File: config.mk
export PLATFORM = ihp-sg13g2
export DESIGN_NAME = addrunit_q
export DESIGN_NICKNAME = d
export VERILOG_FILES = /design/src/rtl/addrunit_q_pkg.sv /design/src/rtl/addrunit_fifo.sv /design/src/rtl/addrunit_q.sv
export SDC_FILE = /design/constraint.sdc
export NUM_CORES = 1
export LEC_CHECK = 0
export BUFFER_PORTS_ARGS = -buffer_cell sg13g2_buf_2
export CELL_PAD_IN_SITES_DETAIL_PLACEMENT = 0
export CELL_PAD_IN_SITES_GLOBAL_PLACEMENT = 1
export CORE_MARGIN = 22
export CORE_UTILIZATION = 48
export DETAILED_ROUTE_END_ITERATION = 12
export PLACE_DENSITY = 0.87
export SETUP_SLACK_MARGIN = 0.4
export SKIP_LAST_GASP = 1
export SLEW_MARGIN = 40
export SYNTH_ARGS = -nofsm -noshare
export SYNTH_HDL_FRONTEND = slang
export SYNTH_HIERARCHICAL = 1
export SYNTH_SLANG_ARGS = --single-unit
File: constraint.sdc
create_clock -name clk_in -period 2.55 [get_ports clk_in]
set_input_delay 0.1275 -clock clk_in [delete_from_list [all_inputs] [get_ports clk_in]]
set_output_delay 0.1275 -clock clk_in [all_outputs]
set_load 0.02 [all_outputs]
File: src/rtl/addrunit_q_pkg.sv
// rtl/addrunit_q_pkg.sv - shared widths and memory opcode encodings for addrunit_q
package addrunit_q_pkg;

  localparam int ADDR_W_DEF = 32;
  localparam int ROB_W_DEF  = 4;
  localparam int OP_W_DEF   = 6;
  localparam int DEPTH_DEF  = 4;

  // Loads and stores each occupy one contiguous range so decode is a pair of compares
  typedef enum logic [OP_W_DEF-1:0] {
    OP_LB  = 6'd10,
    OP_LH  = 6'd11,
    OP_LW  = 6'd12,
    OP_LBU = 6'd13,
    OP_LHU = 6'd14,
    OP_SB  = 6'd15,
    OP_SH  = 6'd16,
    OP_SW  = 6'd17
  } mem_op_e;

endpackage

File: src/rtl/addrunit_fifo.sv
// rtl/addrunit_fifo.sv - circular queue with occupancy count, global enable and flush
module addrunit_fifo #(
  parameter int DEPTH = 4,
  parameter int WIDTH = 8
) (
  input  logic             clk,
  input  logic             rst,
  input  logic             en,
  input  logic             flush,
  input  logic             push,
  input  logic             pop,
  input  logic [WIDTH-1:0] wdata,
  output logic [WIDTH-1:0] rdata,
  output logic             full,
  output logic             empty
);

  localparam int PW = $clog2(DEPTH);

  logic [WIDTH-1:0] mem [DEPTH];
  logic [PW-1:0]    rd_ptr;
  logic [PW-1:0]    wr_ptr;
  logic [PW:0]      count;
  logic             do_push;
  logic             do_pop;

  assign full    = (count == (PW+1)'(DEPTH));
  assign empty   = (count == '0);
  assign do_push = push && !full;
  assign do_pop  = pop && !empty;
  assign rdata   = mem[rd_ptr];

  always_ff @(posedge clk) begin
    if (rst) begin
      rd_ptr <= '0;
      wr_ptr <= '0;
      count  <= '0;
      for (int i = 0; i < DEPTH; i++) mem[i] <= '0;
    end else if (en) begin
      if (flush) begin
        rd_ptr <= '0;
        wr_ptr <= '0;
        count  <= '0;
      end else begin
        if (do_push) begin
          mem[wr_ptr] <= wdata;
          wr_ptr      <= wr_ptr + PW'(1);
        end
        if (do_pop) rd_ptr <= rd_ptr + PW'(1);
        case ({do_push, do_pop})
          2'b10:   count <= count + (PW+1)'(1);
          2'b01:   count <= count - (PW+1)'(1);
          default: count <= count;
        endcase
      end
    end
  end

endmodule

File: src/rtl/addrunit_q.sv
// rtl/addrunit_q.sv - address unit: queues vj+a and routes loads to the load buffer, stores to the ROB
// Optional ADDRUNIT_MISALIGN_EN reroutes misaligned accesses to the ROB with a misalign flag.
module addrunit_q
  import addrunit_q_pkg::*;
#(
  parameter int ADDR_W = ADDR_W_DEF,
  parameter int ROB_W  = ROB_W_DEF,
  parameter int OP_W   = OP_W_DEF,
  parameter int DEPTH  = DEPTH_DEF
) (
  input  logic              clk_in,
  input  logic              rst_in,
  input  logic              rdy_in,
  input  logic              rs_addrunit_valid_in,
  output logic              rs_addrunit_ready_out,
  input  logic [ADDR_W-1:0] rs_addrunit_a_in,
  input  logic [ADDR_W-1:0] rs_addrunit_vj_in,
  input  logic [ROB_W-1:0]  rs_addrunit_dest_in,
  input  logic [OP_W-1:0]   rs_addrunit_opcode_in,
  output logic              addrunit_lbuffer_en_out,
  input  logic              lbuffer_addrunit_ready_in,
  output logic [ADDR_W-1:0] addrunit_lbuffer_a_out,
  output logic [ROB_W-1:0]  addrunit_lbuffer_dest_out,
  output logic [OP_W-1:0]   addrunit_lbuffer_opcode_out,
  output logic              addrunit_rob_en_out,
  output logic [ROB_W-1:0]  addrunit_rob_h_out,
  output logic [ADDR_W-1:0] addrunit_rob_address_out,
`ifdef ADDRUNIT_MISALIGN_EN
  output logic              addrunit_rob_misalign_out,
`endif
  input  logic              rob_addrunit_rst_in
);

  localparam int PAY_W = ADDR_W + ROB_W + OP_W;

  logic [PAY_W-1:0]  enq_data;
  logic [PAY_W-1:0]  head;
  logic [ADDR_W-1:0] head_addr;
  logic [ROB_W-1:0]  head_dest;
  logic [OP_W-1:0]   head_op;
  logic              full;
  logic              empty;
  logic              pop;
  logic              head_live;
  logic              is_load;
  logic              is_store;
  logic              misaligned;
  logic              to_lb;
  logic              to_rob;

  assign enq_data = {rs_addrunit_vj_in + rs_addrunit_a_in, rs_addrunit_dest_in, rs_addrunit_opcode_in};
  assign {head_addr, head_dest, head_op} = head;

  assign is_load  = (head_op >= OP_W'(OP_LB)) && (head_op <= OP_W'(OP_LHU));
  assign is_store = (head_op >= OP_W'(OP_SB)) && (head_op <= OP_W'(OP_SW));

`ifdef ADDRUNIT_MISALIGN_EN
  always_comb begin
    misaligned = 1'b0;
    if (head_op == OP_W'(OP_LH) || head_op == OP_W'(OP_LHU) || head_op == OP_W'(OP_SH))
      misaligned = head_addr[0];
    else if (head_op == OP_W'(OP_LW) || head_op == OP_W'(OP_SW))
      misaligned = (head_addr[1:0] != 2'b00);
  end
`else
  assign misaligned = 1'b0;
`endif

  assign to_lb     = is_load && !misaligned;
  assign to_rob    = is_store || (is_load && misaligned);
  assign head_live = rdy_in && !empty;
  // Only a load bound for the load buffer waits; ROB strobes and unknown ops leave in one cycle
  assign pop       = head_live && (!to_lb || lbuffer_addrunit_ready_in);

  addrunit_fifo #(
    .DEPTH(DEPTH),
    .WIDTH(PAY_W)
  ) u_fifo (
    .clk   (clk_in),
    .rst   (rst_in),
    .en    (rdy_in),
    .flush (rob_addrunit_rst_in),
    .push  (rs_addrunit_valid_in),
    .pop   (pop),
    .wdata (enq_data),
    .rdata (head),
    .full  (full),
    .empty (empty)
  );

  assign rs_addrunit_ready_out       = !full;
  assign addrunit_lbuffer_en_out     = head_live && to_lb;
  assign addrunit_lbuffer_a_out      = (!empty && to_lb) ? head_addr : '0;
  assign addrunit_lbuffer_dest_out   = (!empty && to_lb) ? head_dest : '0;
  assign addrunit_lbuffer_opcode_out = (!empty && to_lb) ? head_op : '0;
  assign addrunit_rob_en_out         = head_live && to_rob;
  assign addrunit_rob_h_out          = (!empty && to_rob) ? head_dest : '0;
  assign addrunit_rob_address_out    = (!empty && to_rob) ? head_addr : '0;
`ifdef ADDRUNIT_MISALIGN_EN
  assign addrunit_rob_misalign_out   = addrunit_rob_en_out && misaligned;
`endif

endmodule

Word-level counts from Yosys, hierarchy flattened:

Memory sizes are Yosys's and may differ from the RTL's. A register that Yosys moved wholly into a read port is not among the register bits.
Index checks and enable logic that the tools add are counted.

* flip-flop bits (word level): 7
* bits in writable memories: 168
* bits of input ports: 80
* output and inout port bits: 81
* word-level logic and storage cells: 61
* memories kept: 1

* add/sub/neg operators: 5
* $lt $le $gt $ge: 4
* equality and inequality tests: 3
* muxes and demuxes: 23
* reduce and logical (&&, ||, !) cells: 22

Memories
* u_fifo.mem: depth 4, bits a word 42, read ports 1, clocked after Yosys merged registers in 1, wr ports 4, RTL line addrunit_fifo.sv:20 `logic [WIDTH-1:0] mem [DEPTH];`

Operators by type and width (count)
* two-way mux 32 bit: 2
* two-way mux 42 bit: 1
* OR reduction 42 bit: 1
* adder 32 bit: 1
* two-way mux 2 bit: 7
* greater-or-equal comparator 6 x 4 -> 1 bit, second input constant: 2
* logical AND 1 bit: 10
* two-way mux 1 bit: 8
* two-way mux 4 bit: 2
* <= comparator 6 x 4 -> 1 bit, second input constant: 1
* <= comparator 6 x 5 -> 1 bit, second input constant: 1
* two-way mux 6 bit: 1
* one-hot mux 3 bit (2 select lines): 1
* AND reduction 2 bit: 3
* adder 2 x 1 -> 2 bit, second input constant: 2
* nonzero test 2 bit: 2
* adder 3 x 1 -> 3 bit, second input constant: 1
* == test 3 bit, second input constant: 1
* zero test 1 bit: 3
* zero test 3 bit: 1
* two-way mux 3 bit: 1
* nonzero test 3 bit: 1
* subtractor 3 x 1 -> 3 bit, second input constant: 1
* == test 2 x 1 -> 1 bit, second input constant: 1
* 2 further kinds: 2

Logic depth before layout (Yosys ltp):

Gate-level depths: netlist of run 1.

* depth after elaboration: 10
* gate-level depth with buffers: 16
* mapped depth without buffers: 13

Modules after synthesis:

Netlist of run 1, hierarchy kept.

Modules (own cells, without submodules)
* addrunit_fifo: times used 1, cells each 728, area an instance 16672.5 µm², sequential area each 8671.0 µm²
* addrunit_q: times used 1, cells each 379, area an instance 3851.6 µm², sequential area each 0.0 µm²

Worst setup path before layout of run 1:

No wires, ideal clock.

* kind: in2reg
* start point: in rs_addrunit_vj_in[2]
* end point: mem u_fifo/mem[1][35] (netlist name)
* library setup time: 0.118 ns
* arrival time: 1.718 ns
* required time: 2.432 ns
* slack: 0.714 ns
* cell stages on the path: 16
* path buffers: 3
* cells stage by stage: buf_4 nor3_1 nor3_1 nand3_1 buf_4 a21oi_2 or4_1 buf_2 a21oi_2 o21ai_1 a21o_1 o21ai_1 o21ai_1 xnor2_1 nor2b_1 mux2_1

RTL lines
* start: declaration: RTL line addrunit_q.sv:17 `input logic [ADDR_W-1:0] rs_addrunit_vj_in,`
* end: declaration: RTL line addrunit_fifo.sv:20

==> impl_metrics.toml, run 1 <==
[run_status]
status = "finished with violations"
violations = "max-fanout violations"

[finish]
finalNonFillerCells = 1524
drive_gt1_frac = 0.1581
nets = 1591
multi_input_area_um2 = 10680
area.sequential_um2 = 8673
n_fill_cell = 2248
area_growth_pct = 19.95
antenna_cells = 0

[global_routing]
grt_start_max_net_pins = 17
grt_first_pass_wirelength_mm = 60.36
grt_antenna_before_repair = 0
grt.overflow.total = 0
grt_pass1_vias = 9108
grt_use_total = 0.08219

[clock_network]
clockBufferDepth = 3
htree_levels = 5
numCtsBuffers = 49
clkTransAtPathRegs_ns = 0.03
clk_latency_ns = 0.37
clock_sinks = 177
root_buffer = "buf_8"
cts_tree = "built"
cts-hold-fix-buffers = 0

[route]
wl_mm = 38.67
wl_metal4_um = 270
vias = 8409
dr.pass1.iters = 4
wirelength_metal2_mm = 21.10
route.top_layer_used = "Metal4"
wl_metal3_mm = 17.29
ant_nets = 0
drt_iter0_drc = 326
wl_per_cell_um = 25.37
post-route-drc-count = 0
routed_via_density = 5.518

[setup_path]
crit_family = "buffers and inverters"
r2r_slack_ns = 0.82
r2r-end = "u_fifo/count[1]"
crit_path_max_incr_delay_ns = 0.24
critical_path.cell_chain = "buf_2 > mux4_1 > nor2b_1 > nand2b_1 > or3_1 > nor2_2 > buf_2 > buf_4 > and2_1 > buf_2"
worstSetupStartpointType = "flop"
crit_slowest_cell = "mux4_1"
path_common_cell = "buf_2"
cp_max_fo = 8
required_ns = 2.42
ff2ff_path_depth = 11
critical_path_arrival_ns = 1.86
end_kind = "primary output"
critPathKind = "flop to primary output"
crit_buf_inv = 4

[synthesis]
synth_warnings = 4
synth_area_leaders = "dfrbpq_1 (42%), mux2_1 (15%), nor2b_1 (9.5%), mux4_1 (7.8%), and2_1 (3.8%)"
ys_seq_area_frac = 0.4225
synth.ff_latch_count = 177
synth_cells = 1107
avgSynthCellArea_um2 = 18.54
ys_types = 35
yosysTopAreaCell = "dfrbpq_1"
synth_area_um2 = 20520
yosys.area.top_type_share = 0.4225
yosys_most_used_dff = "dfrbpq_1"

[placement]
dp_hpwl_mm = 30.26
place_congestion = 0.5262
dp_worst_setup_slack_ns = 0.2521
portBuffers = 158
dpl.cell_count = 1457

[floorplanning]
dieWidth_um = 250.8
nWellTaps = 0
io_pins = 161
initial_core_util = 0.4872
core_area_um2 = 42130
die_area_um2 = 62890
die_h_um = 250.8
num_rows = 54

[pwr]
vdd_ir_drop_max_uv = 6075
total_power_mw = 7.184
p_leak_nw = 1235
powerDensity_nw_per_um2 = 291.8

[timing]
clock_skew_ns = 0.004557
setup_viol = 0
tightestPinTransition_ns = 0.5090
drv_fanout = 1
finalHoldViolations = 0
relSlewSlack = 0.7970
fin_setup_tns_ns = 0
rsz0062_at_grt = "yes"
fin_ws_ns = 0.5646
clock.fmax_mhz = 503.7
min_period_over_period = 0.7786
finalMaxSlewViolations = 0
min_period_ns = 1.985

[worst_hold_path]
hold_path_startpoint = "rob_addrunit_rst_in"
min_path_cells = 3
hold_path.class = "input port to flop"
min_to = "u_fifo/count[1]"

[flow_run]
maxCapViolCount = 0
-- worst max-delay path by stage --
| stage | start | endpoint | slack (ns) | cells after the start |
|---|---|---|---|---|
| final | flop | addrunit_lbuffer_a_out[19] | 0.56 | 10 |
| after global placement | rs_addrunit_vj_in[1] | u_fifo/mem[2][35] | 0.32 | 14 |
| after global routing | flop | addrunit_lbuffer_a_out[19] | 0.39 | 10 |
| after detailed placement | rs_addrunit_vj_in[5] | u_fifo/mem[2][35] | 0.25 | 14 |
| after floorplan | rs_addrunit_vj_in[2] | u_fifo/mem[1][35] | 0.71 | 16 |
| after CTS | flop | addrunit_lbuffer_a_out[19] | 0.46 | 9 |
-- worst min-delay path: stages --
cell,delay [ns]
buf_2,0.09
nor4_1,0.06
nand3b_1,0.09
-- area by class of cell --
type                            count  share of cell area
Multi-Input combinational cell    822              0.4338
Sequential cell                   177              0.3523
Timing Repair Buffer              262             0.09234
Clock buffer                       49             0.06110
Tie cell                          179             0.05277
Inverter                           20            0.004422
Clock inverter                     15            0.003316
-- cell usage in the layout, fill, tap and decap left out, types with 8 or more instances in the layout --
cell type  count
nor2b_1      215
tiehi        177
dfrbpq_1     176
buf_2        171
mux2_1       168
and2_1        87
buf_1         85
xnor2_1       47
mux4_1        42
o21ai_1       41
inv_1         35
buf_8         35
nor2_1        32
nand2_1       28
a21oi_1       28
nand3_1       18
xor2_1        16
buf_16        16
nor3_1        15
nand2b_1      14
a22oi_1        9
nand4_1        9
a21o_1         8
-- power breakdown --
part           switching (mW)  internal (mW)  total, mW
combinational           0.310          0.254      0.564
sequential             0.0117           3.81       3.82
clock                   0.919           1.88       2.80
total                    1.24           5.94       7.18
-- state kept, by name (all words and copies together) (netlist names), named ones only --
| name | flops |
|---|---|
| u_fifo/mem | 168 |
| u_fifo/wr_ptr | 2 |
| u_fifo/rd_ptr | 2 |
| u_fifo/count | 3 |
-- cells by family (layout without fill, tap and decap cells) --
family / Yosys count / in the layout / synth area share
muxes: 210 / 210 / 0.2265
AOI/OAI and AO/OA: 92 / 92 / 0.04445
and+or+nand+nor: 457 / 457 / 0.2043
xor gates and xnor gates: 63 / 63 / 0.04456
DFF: 177 / 177 / 0.4225
other: 2 / 179 / 0.0007072
buffers and inverters: 106 / 346 / 0.05702
-- synthesized netlist by cell type (3+ instances only) --
cell / number
and2_1: 87
inv_1: 20
buf_1: 49
a21oi_2: 6
nand3b_1: 4
nand2b_1: 14
a21o_1: 8
a22oi_1: 9
or2_1: 6
nand3_1: 18
xor2_1: 16
nor3_1: 16
buf_4: 4
nor4_1: 6
nand2_1: 28
nor2_1: 33
xnor2_1: 47
or4_1: 7
o21ai_1: 41
and3_1: 7
nand4_1: 9
a21oi_1: 28
buf_2: 9
nor4_2: 3
dfrbpq_1: 177
mux4_1: 42
mux2_1: 168
buf_8: 24
nor2b_1: 215
-- what timing repair did --
item | in CTS | in global routing
endpoints found under the setup margin | 77 | 39
setup buffers | 3 | 0
gates resized for setup | 12 | 7
-- routing by layer --
metal,up-vias,GRT usage
Metal5,-,0
Metal4,0,0
Metal3,55,0.1322
Metal2,3763,0.2043
Metal1,4591,-
-- metrics by stage --
stage	cell area, µm²	utilization	hold WS (ns)
finish	24620	0.5844	0.04586
global route	24620	0.5844	0.03322
CTS	24590	0.5838	0.01239
detailed placement	22930	0.5442	0.3383
global placement	22930	0.5442	0.3305
floorplan	21810	-	0.2758
No activity file was read; power rests on OpenSTA's default activity.
==> inputs of run 2 (changes only) <==
==> constraint.sdc (replaced) <==
create_clock -name clk_in -period 2.1 [get_ports clk_in]
set_input_delay 0.105 -clock clk_in [delete_from_list [all_inputs] [get_ports clk_in]]
set_output_delay 0.105 -clock clk_in [all_outputs]
set_load 0.02 [all_outputs]
==> run 2 against run 1 <==
  * Clock power rose by 22%
  * Setup slack worse by 0.36 ns
  * Wire length increased by 5.7%
  * Sequential power rose by 21%
  * Power grew 23%
  * Largest power group unchanged
  * Clock-buffer cell count did not move
  * Via count grew 2.8%
  * Combinational power grew 40%
  * Largest cell class unchanged
  * Cell count increased by 4.4%
  * The run still ends with max-fanout violations unresolved
  * Cell area is 6.6% higher
==> impl_metrics.toml, run 2 (synthesized netlist as in run 1, its figures left out) <==
[setup_path]
critical_path_arrival_ns = 1.79
cp_max_fo = 8
r2r-end = "u_fifo/count[2]"
r2r_slack_ns = 0.35
worstSetupStartpointType = "flop"
required_ns = 2.00
critPathKind = "flop to primary output"
ff2ff_path_depth = 15
end_kind = "primary output"

[global_routing]
grt_use_total = 0.08542
grt_pass1_vias = 9323
grt_first_pass_wirelength_mm = 62.32
grt.overflow.total = 0
grt_start_max_net_pins = 17
grt_antenna_before_repair = 0

[placement]
portBuffers = 158
dp_hpwl_mm = 31.02
dpl_cell_area_um2 = 23200
dp_worst_setup_slack_ns = -0.02787
place_congestion = 0.5303

[route]
ant_nets = 0
routed_via_density = 5.432
wl_mm = 40.85
vias = 8643
wl_per_cell_um = 25.68
dr.pass1.iters = 4
drt_iter0_drc = 384
post-route-drc-count = 0

[pwr]
internal_power_mw = 7.292
swShare = 0.1747
powerDensity_nw_per_um2 = 336.6
vdd_ir_drop_max_uv = 6292
pwr-share-clk = 0.386
pwr-share-seq = 0.525
p_sw_mw = 1.544
p_comb_frac = 0.090
p_leak_nw = 1184

[finish]
antenna_cells = 0
final_cell_mix = "nor2b_1 (203), tiehi (177), dfrbpq_1 (175)"
reg.largest.list = "u_fifo/mem x168, u_fifo/count x3"
final_util = 0.6232
layout_commonest_cell = "nor2b_1"
drive_gt1_frac = 0.1923
largest_reg_flops = 168
design_area_um2 = 26250
regMostFlops = "u_fifo/mem"
area_growth_pct = 27.92
nets = 1658

[run_status]
status = "finished with violations"
violations = "max-fanout violations"

[timing]
drv_fanout = 1
clock.fmax_mhz = 527.9
min_period_over_period = 0.9020
clock_skew_ns = 0.006124
setup_viol = 0
finalHoldViolations = 0
relSlewSlack = 0.8477
tightestPinTransition_ns = 0.3818
fin_ws_ns = 0.2058
rsz0062_at_grt = "yes"
min_period_ns = 1.894
finalMaxSlewViolations = 0

[clock_network]
clkTransAtPathRegs_ns = 0.03
clock_sinks = 177
clk_latency_ns = 0.37
clockBufferDepth = 3
numCtsBuffers = 49
htree_levels = 5
root_buffer = "buf_8"
cts_tree = "built"

[worst_hold_path]
min_path_cells = 3
min_to = "u_fifo/mem[3][9]"
hold_path_startpoint = "rs_addrunit_dest_in[3]"
hold_path.class = "input port to flop"

[flow_run]
maxCapViolCount = 0

[floorplanning]
nWellTaps = 0
die_h_um = 250.8
num_rows = 54
core_area_um2 = 42130
dieWidth_um = 250.8
die_area_um2 = 62890
initial_core_util = 0.4872
io_pins = 161
-- run 2: cell types whose count changed in the layout (fill, tap and decap cells not counted), sizes merged --
cell         before  now
buf             311  377
dlygate4sd3       0    1
-- run 2: through the flow --
step / power (mW) / cells / hold slack, ns / TNS (ns)
6_report: 8.837 / 1591 / 0.03874 / 0
2_1_floorplan: 5.199 / 1284 / 0.2533 / 0
4_1_cts: 8.809 / 1569 / 0.009579 / 0
5_1_grt: 9.098 / 1591 / 0.006376 / 0
3_3_place_gp: 5.386 / 1484 / 0.3332 / 0
3_5_place_dp: 5.395 / 1484 / 0.3372 / -0.2911
-- run 2: worst max-delay path by stage --
| stage | slack [ns] | depth (start not counted) | start | endpoint |
|---|---|---|---|---|
| finish | 0.21 | 9 | flop | addrunit_lbuffer_a_out[10] |
| global route | 0.08 | 10 | flop | addrunit_lbuffer_a_out[0] |
| CTS | 0.17 | 9 | flop | addrunit_rob_address_out[0] |
| detailed placement | -0.03 | 16 | rs_addrunit_vj_in[5] | u_fifo/mem[3][40] |
| global placement | 0.005 | 16 | rs_addrunit_vj_in[1] | u_fifo/mem[1][32] |
| floorplan | 0.33 | 15 | rs_addrunit_a_in[5] | u_fifo/mem[1][35] |
-- run 2: area by class of cell --
type	instances	area, µm²
fill	2101	15880
multi-input combinational	822	10840
sequential	177	8675
timing repair buffer	329	3745
clock buffer	49	1504
tie	179	1299
inverter	20	108.9
clock inverter	15	81.65
-- run 2: routing by layer --
metal | global-route usage | vias to the layer above | wire length [µm] | share of wire
Metal1 | - | 4741 | - | -
Metal2 | 0.2116 | 3836 | 22510 | 0.55
Metal4 | 0 | 0 | 405 | 0.0099
Metal3 | 0.1380 | 66 | 17940 | 0.44
Metal5 | 0 | - | 0 | 0
-- run 2: repair_timing --
item | in CTS | in global routing
hold buffers | 1 | 0
setup buffers | 20 | 22
pin swaps | 12 | 35
gates resized for setup | 69 | 65
endpoints found under the setup margin | 109 | 179
hold endpoints to repair | 2 | 0
-- run 2: critical path, stage by stage, from the launching register on --
cell	delay, ns
dfrbpq_2	0.24
buf_8	0.10
mux4_1	0.28
and3_1	0.11
or3_1	0.17
nor2_2	0.10
buf_8	0.13
buf_16	0.08
and2_1	0.09
buf_2	0.10
-- run 2: power groups by stage --
stage	combinational (mW)	sequential [mW]	clock, mW
2_1_floorplan	0.525	4.67	0
3_3_place_gp	0.708	4.68	0
3_5_place_dp	0.716	4.68	0
4_1_cts	0.730	4.64	3.44
5_1_grt	0.868	4.64	3.59
6_report	0.791	4.64	3.41
==> inputs of run 3 (changes only) <==
--- a/config.mk
+++ b/config.mk
@@ -8,6 +8,7 @@
 export BUFFER_PORTS_ARGS = -buffer_cell sg13g2_buf_2
 export CELL_PAD_IN_SITES_DETAIL_PLACEMENT = 0
 export CELL_PAD_IN_SITES_GLOBAL_PLACEMENT = 1
+export CORE_ASPECT_RATIO = 1.75
 export CORE_MARGIN = 22
 export CORE_UTILIZATION = 48
 export DETAILED_ROUTE_END_ITERATION = 12
==> run 3 against run 2 <==
  * The run still ends with max-fanout violations unresolved
  * Fmax is 1.3% lower
  * Cell area is essentially flat
  * Global-route usage decreased by 0.077 points
  * Clock-buffer cell count unchanged
  * Critical path type unchanged
  * Highest routed layer is now Metal5
==> impl_metrics.toml, run 3 (synthesized netlist as in run 1, its figures left out) <==
[clock_network]
root_buffer = "buf_8"
htree_levels = 5
clockBufferDepth = 3
clk_latency_ns = 0.37
clock_sinks = 177
clkTransAtPathRegs_ns = 0.03
numCtsBuffers = 49
cts_tree = "built"

[setup_path]
path_common_cell = "buf_8"
crit_path_max_incr_delay_ns = 0.23
r2r_slack_ns = 0.41
critical_path_arrival_ns = 1.81
critPathKind = "flop to primary output"
critical_path.cell_chain = "buf_8 > mux4_1 > nor2b_2 > nand2b_1 > or3_1 > nor2_2 > buf_8 > buf_16 > and2_1 > buf_8"
cp_max_fo = 8
required_ns = 2.00
crit_slowest_cell = "dfrbpq_2"
end_kind = "primary output"
worstSetupStartpointType = "flop"

[global_routing]
grt.overflow.total = 0
grt_first_pass_wirelength_mm = 62.70
grt_use_total = 0.08465
grt_start_max_net_pins = 17
grt_pass1_vias = 9209
grt_antenna_before_repair = 0

[route]
vias = 8711
drt_iter0_drc = 351
dr.pass1.iters = 4
wl_per_cell_um = 25.98
post-route-drc-count = 0
ant_nets = 0
routed_via_density = 5.552
wl_mm = 40.77

[finish]
final_cell_mix = "nor2b_1 (200), tiehi (177), dfrbpq_1 (175)"
area_growth_pct = 27.95
drive_gt1_frac = 0.1976
layout_commonest_cell = "nor2b_1"
reg.largest.list = "u_fifo/mem x168, u_fifo/count x3"
nets = 1636
largest_reg_flops = 168
n_fill_cell = 2148
design_area_um2 = 26260
antenna_cells = 0
finalNonFillerCells = 1569
regMostFlops = "u_fifo/mem"

[timing]
min_period_ns = 1.919
tightestPinTransition_ns = 0.3803
clock.fmax_mhz = 521.0
clock_skew_ns = 0.008841
drv_fanout = 1
finalMaxSlewViolations = 0
finalHoldViolations = 0
rsz0062_at_grt = "yes"
min_period_over_period = 0.9140
relSlewSlack = 0.8483
setup_viol = 0

[worst_hold_path]
hold_path.class = "input port to flop"

[pwr]
vdd_ir_drop_max_uv = 5719
powerDensity_nw_per_um2 = 336.0
p_leak_nw = 1203

[floorplanning]
io_pins = 161
dieWidth_um = 200.3
num_rows = 72
die_h_um = 317.6
initial_core_util = 0.4834
nWellTaps = 0
die_area_um2 = 63610
core_area_um2 = 42460

[run_status]
violations = "max-fanout violations"
status = "finished with violations"

[placement]
portBuffers = 158
dpl_cell_area_um2 = 23110
dpl.cell_count = 1465
place_congestion = 0.5207
dp_hpwl_mm = 30.91

[flow_run]
maxCapViolCount = 0
-- run 3: path summary, 6_finish.rpt --
kind | start | endpoint | cells after the start
max | flop | addrunit_lbuffer_a_out[18] | 10
min | rs_addrunit_opcode_in[4] | u_fifo/mem[1][4] | 3
max reg2reg | flop | u_fifo/count[0] | 13
min reg2reg | u_fifo/rd_ptr[0] | u_fifo/rd_ptr[0] | 2
-- run 3: what timing repair did --
| item | in CTS | in global routing |
|---|---|---|
| hold endpoints to repair | 2 | 0 |
| hold buffers | 1 | 0 |
| pin swaps | 24 | 32 |
| setup buffers | 22 | 17 |
| gates resized for setup | 85 | 52 |
| endpoints found under the setup margin | 105 | 167 |
-- run 3: worst max-delay path, delay by kind of cell (launching register included) --
kind,cells,cell delay (ns)
and+or+nand+nor,5,0.61
buffers and inverters,4,0.39
DFF,1,0.23
muxes,1,0.21
-- run 3: where the power goes --
group	switching (mW)	internal, mW
Sequential	0.0144	4.63
Combinational	0.407	0.377
Clock	1.12	2.28
-- run 3: metrics by stage --
stage	power, mW	setup slack (ns)	hold WS [ns]	util	TNS (ns)
6_report	8.825	0.1805	0.03801	0.6185	0
5_1_grt	9.082	0.04674	0.005481	0.6185	0
4_1_cts	8.818	0.1898	0.008687	0.6042	0
3_5_place_dp	5.397	-0.09480	0.3356	0.5444	-0.6983
3_3_place_gp	5.388	-0.04514	0.3310	0.5444	-0.3369
2_1_floorplan	5.199	0.3290	0.2533	-	0
-- run 3: cell type report --
| cell class | instances | area [µm²] | area share |
|---|---|---|---|
| Multi-Input combinational cell | 822 | 10850 | 0.4133 |
| Sequential cell | 177 | 8675 | 0.3303 |
| Timing Repair Buffer | 307 | 3739 | 0.1424 |
| Clock buffer | 49 | 1504 | 0.05728 |
| Tie cell | 179 | 1299 | 0.04947 |
| Inverter | 20 | 108.9 | 0.004145 |
| Clock inverter | 15 | 81.65 | 0.003109 |
-- run 3: layer usage --
layer / global-route usage / vias up / wire [µm]
Metal2: 0.2260 / 3925 / 24170
Metal3: 0.1227 / 82 / 16310
Metal4: 0 / 4 / 277
Metal5: 0 / - / 12
Metal1: - / 4700 / -
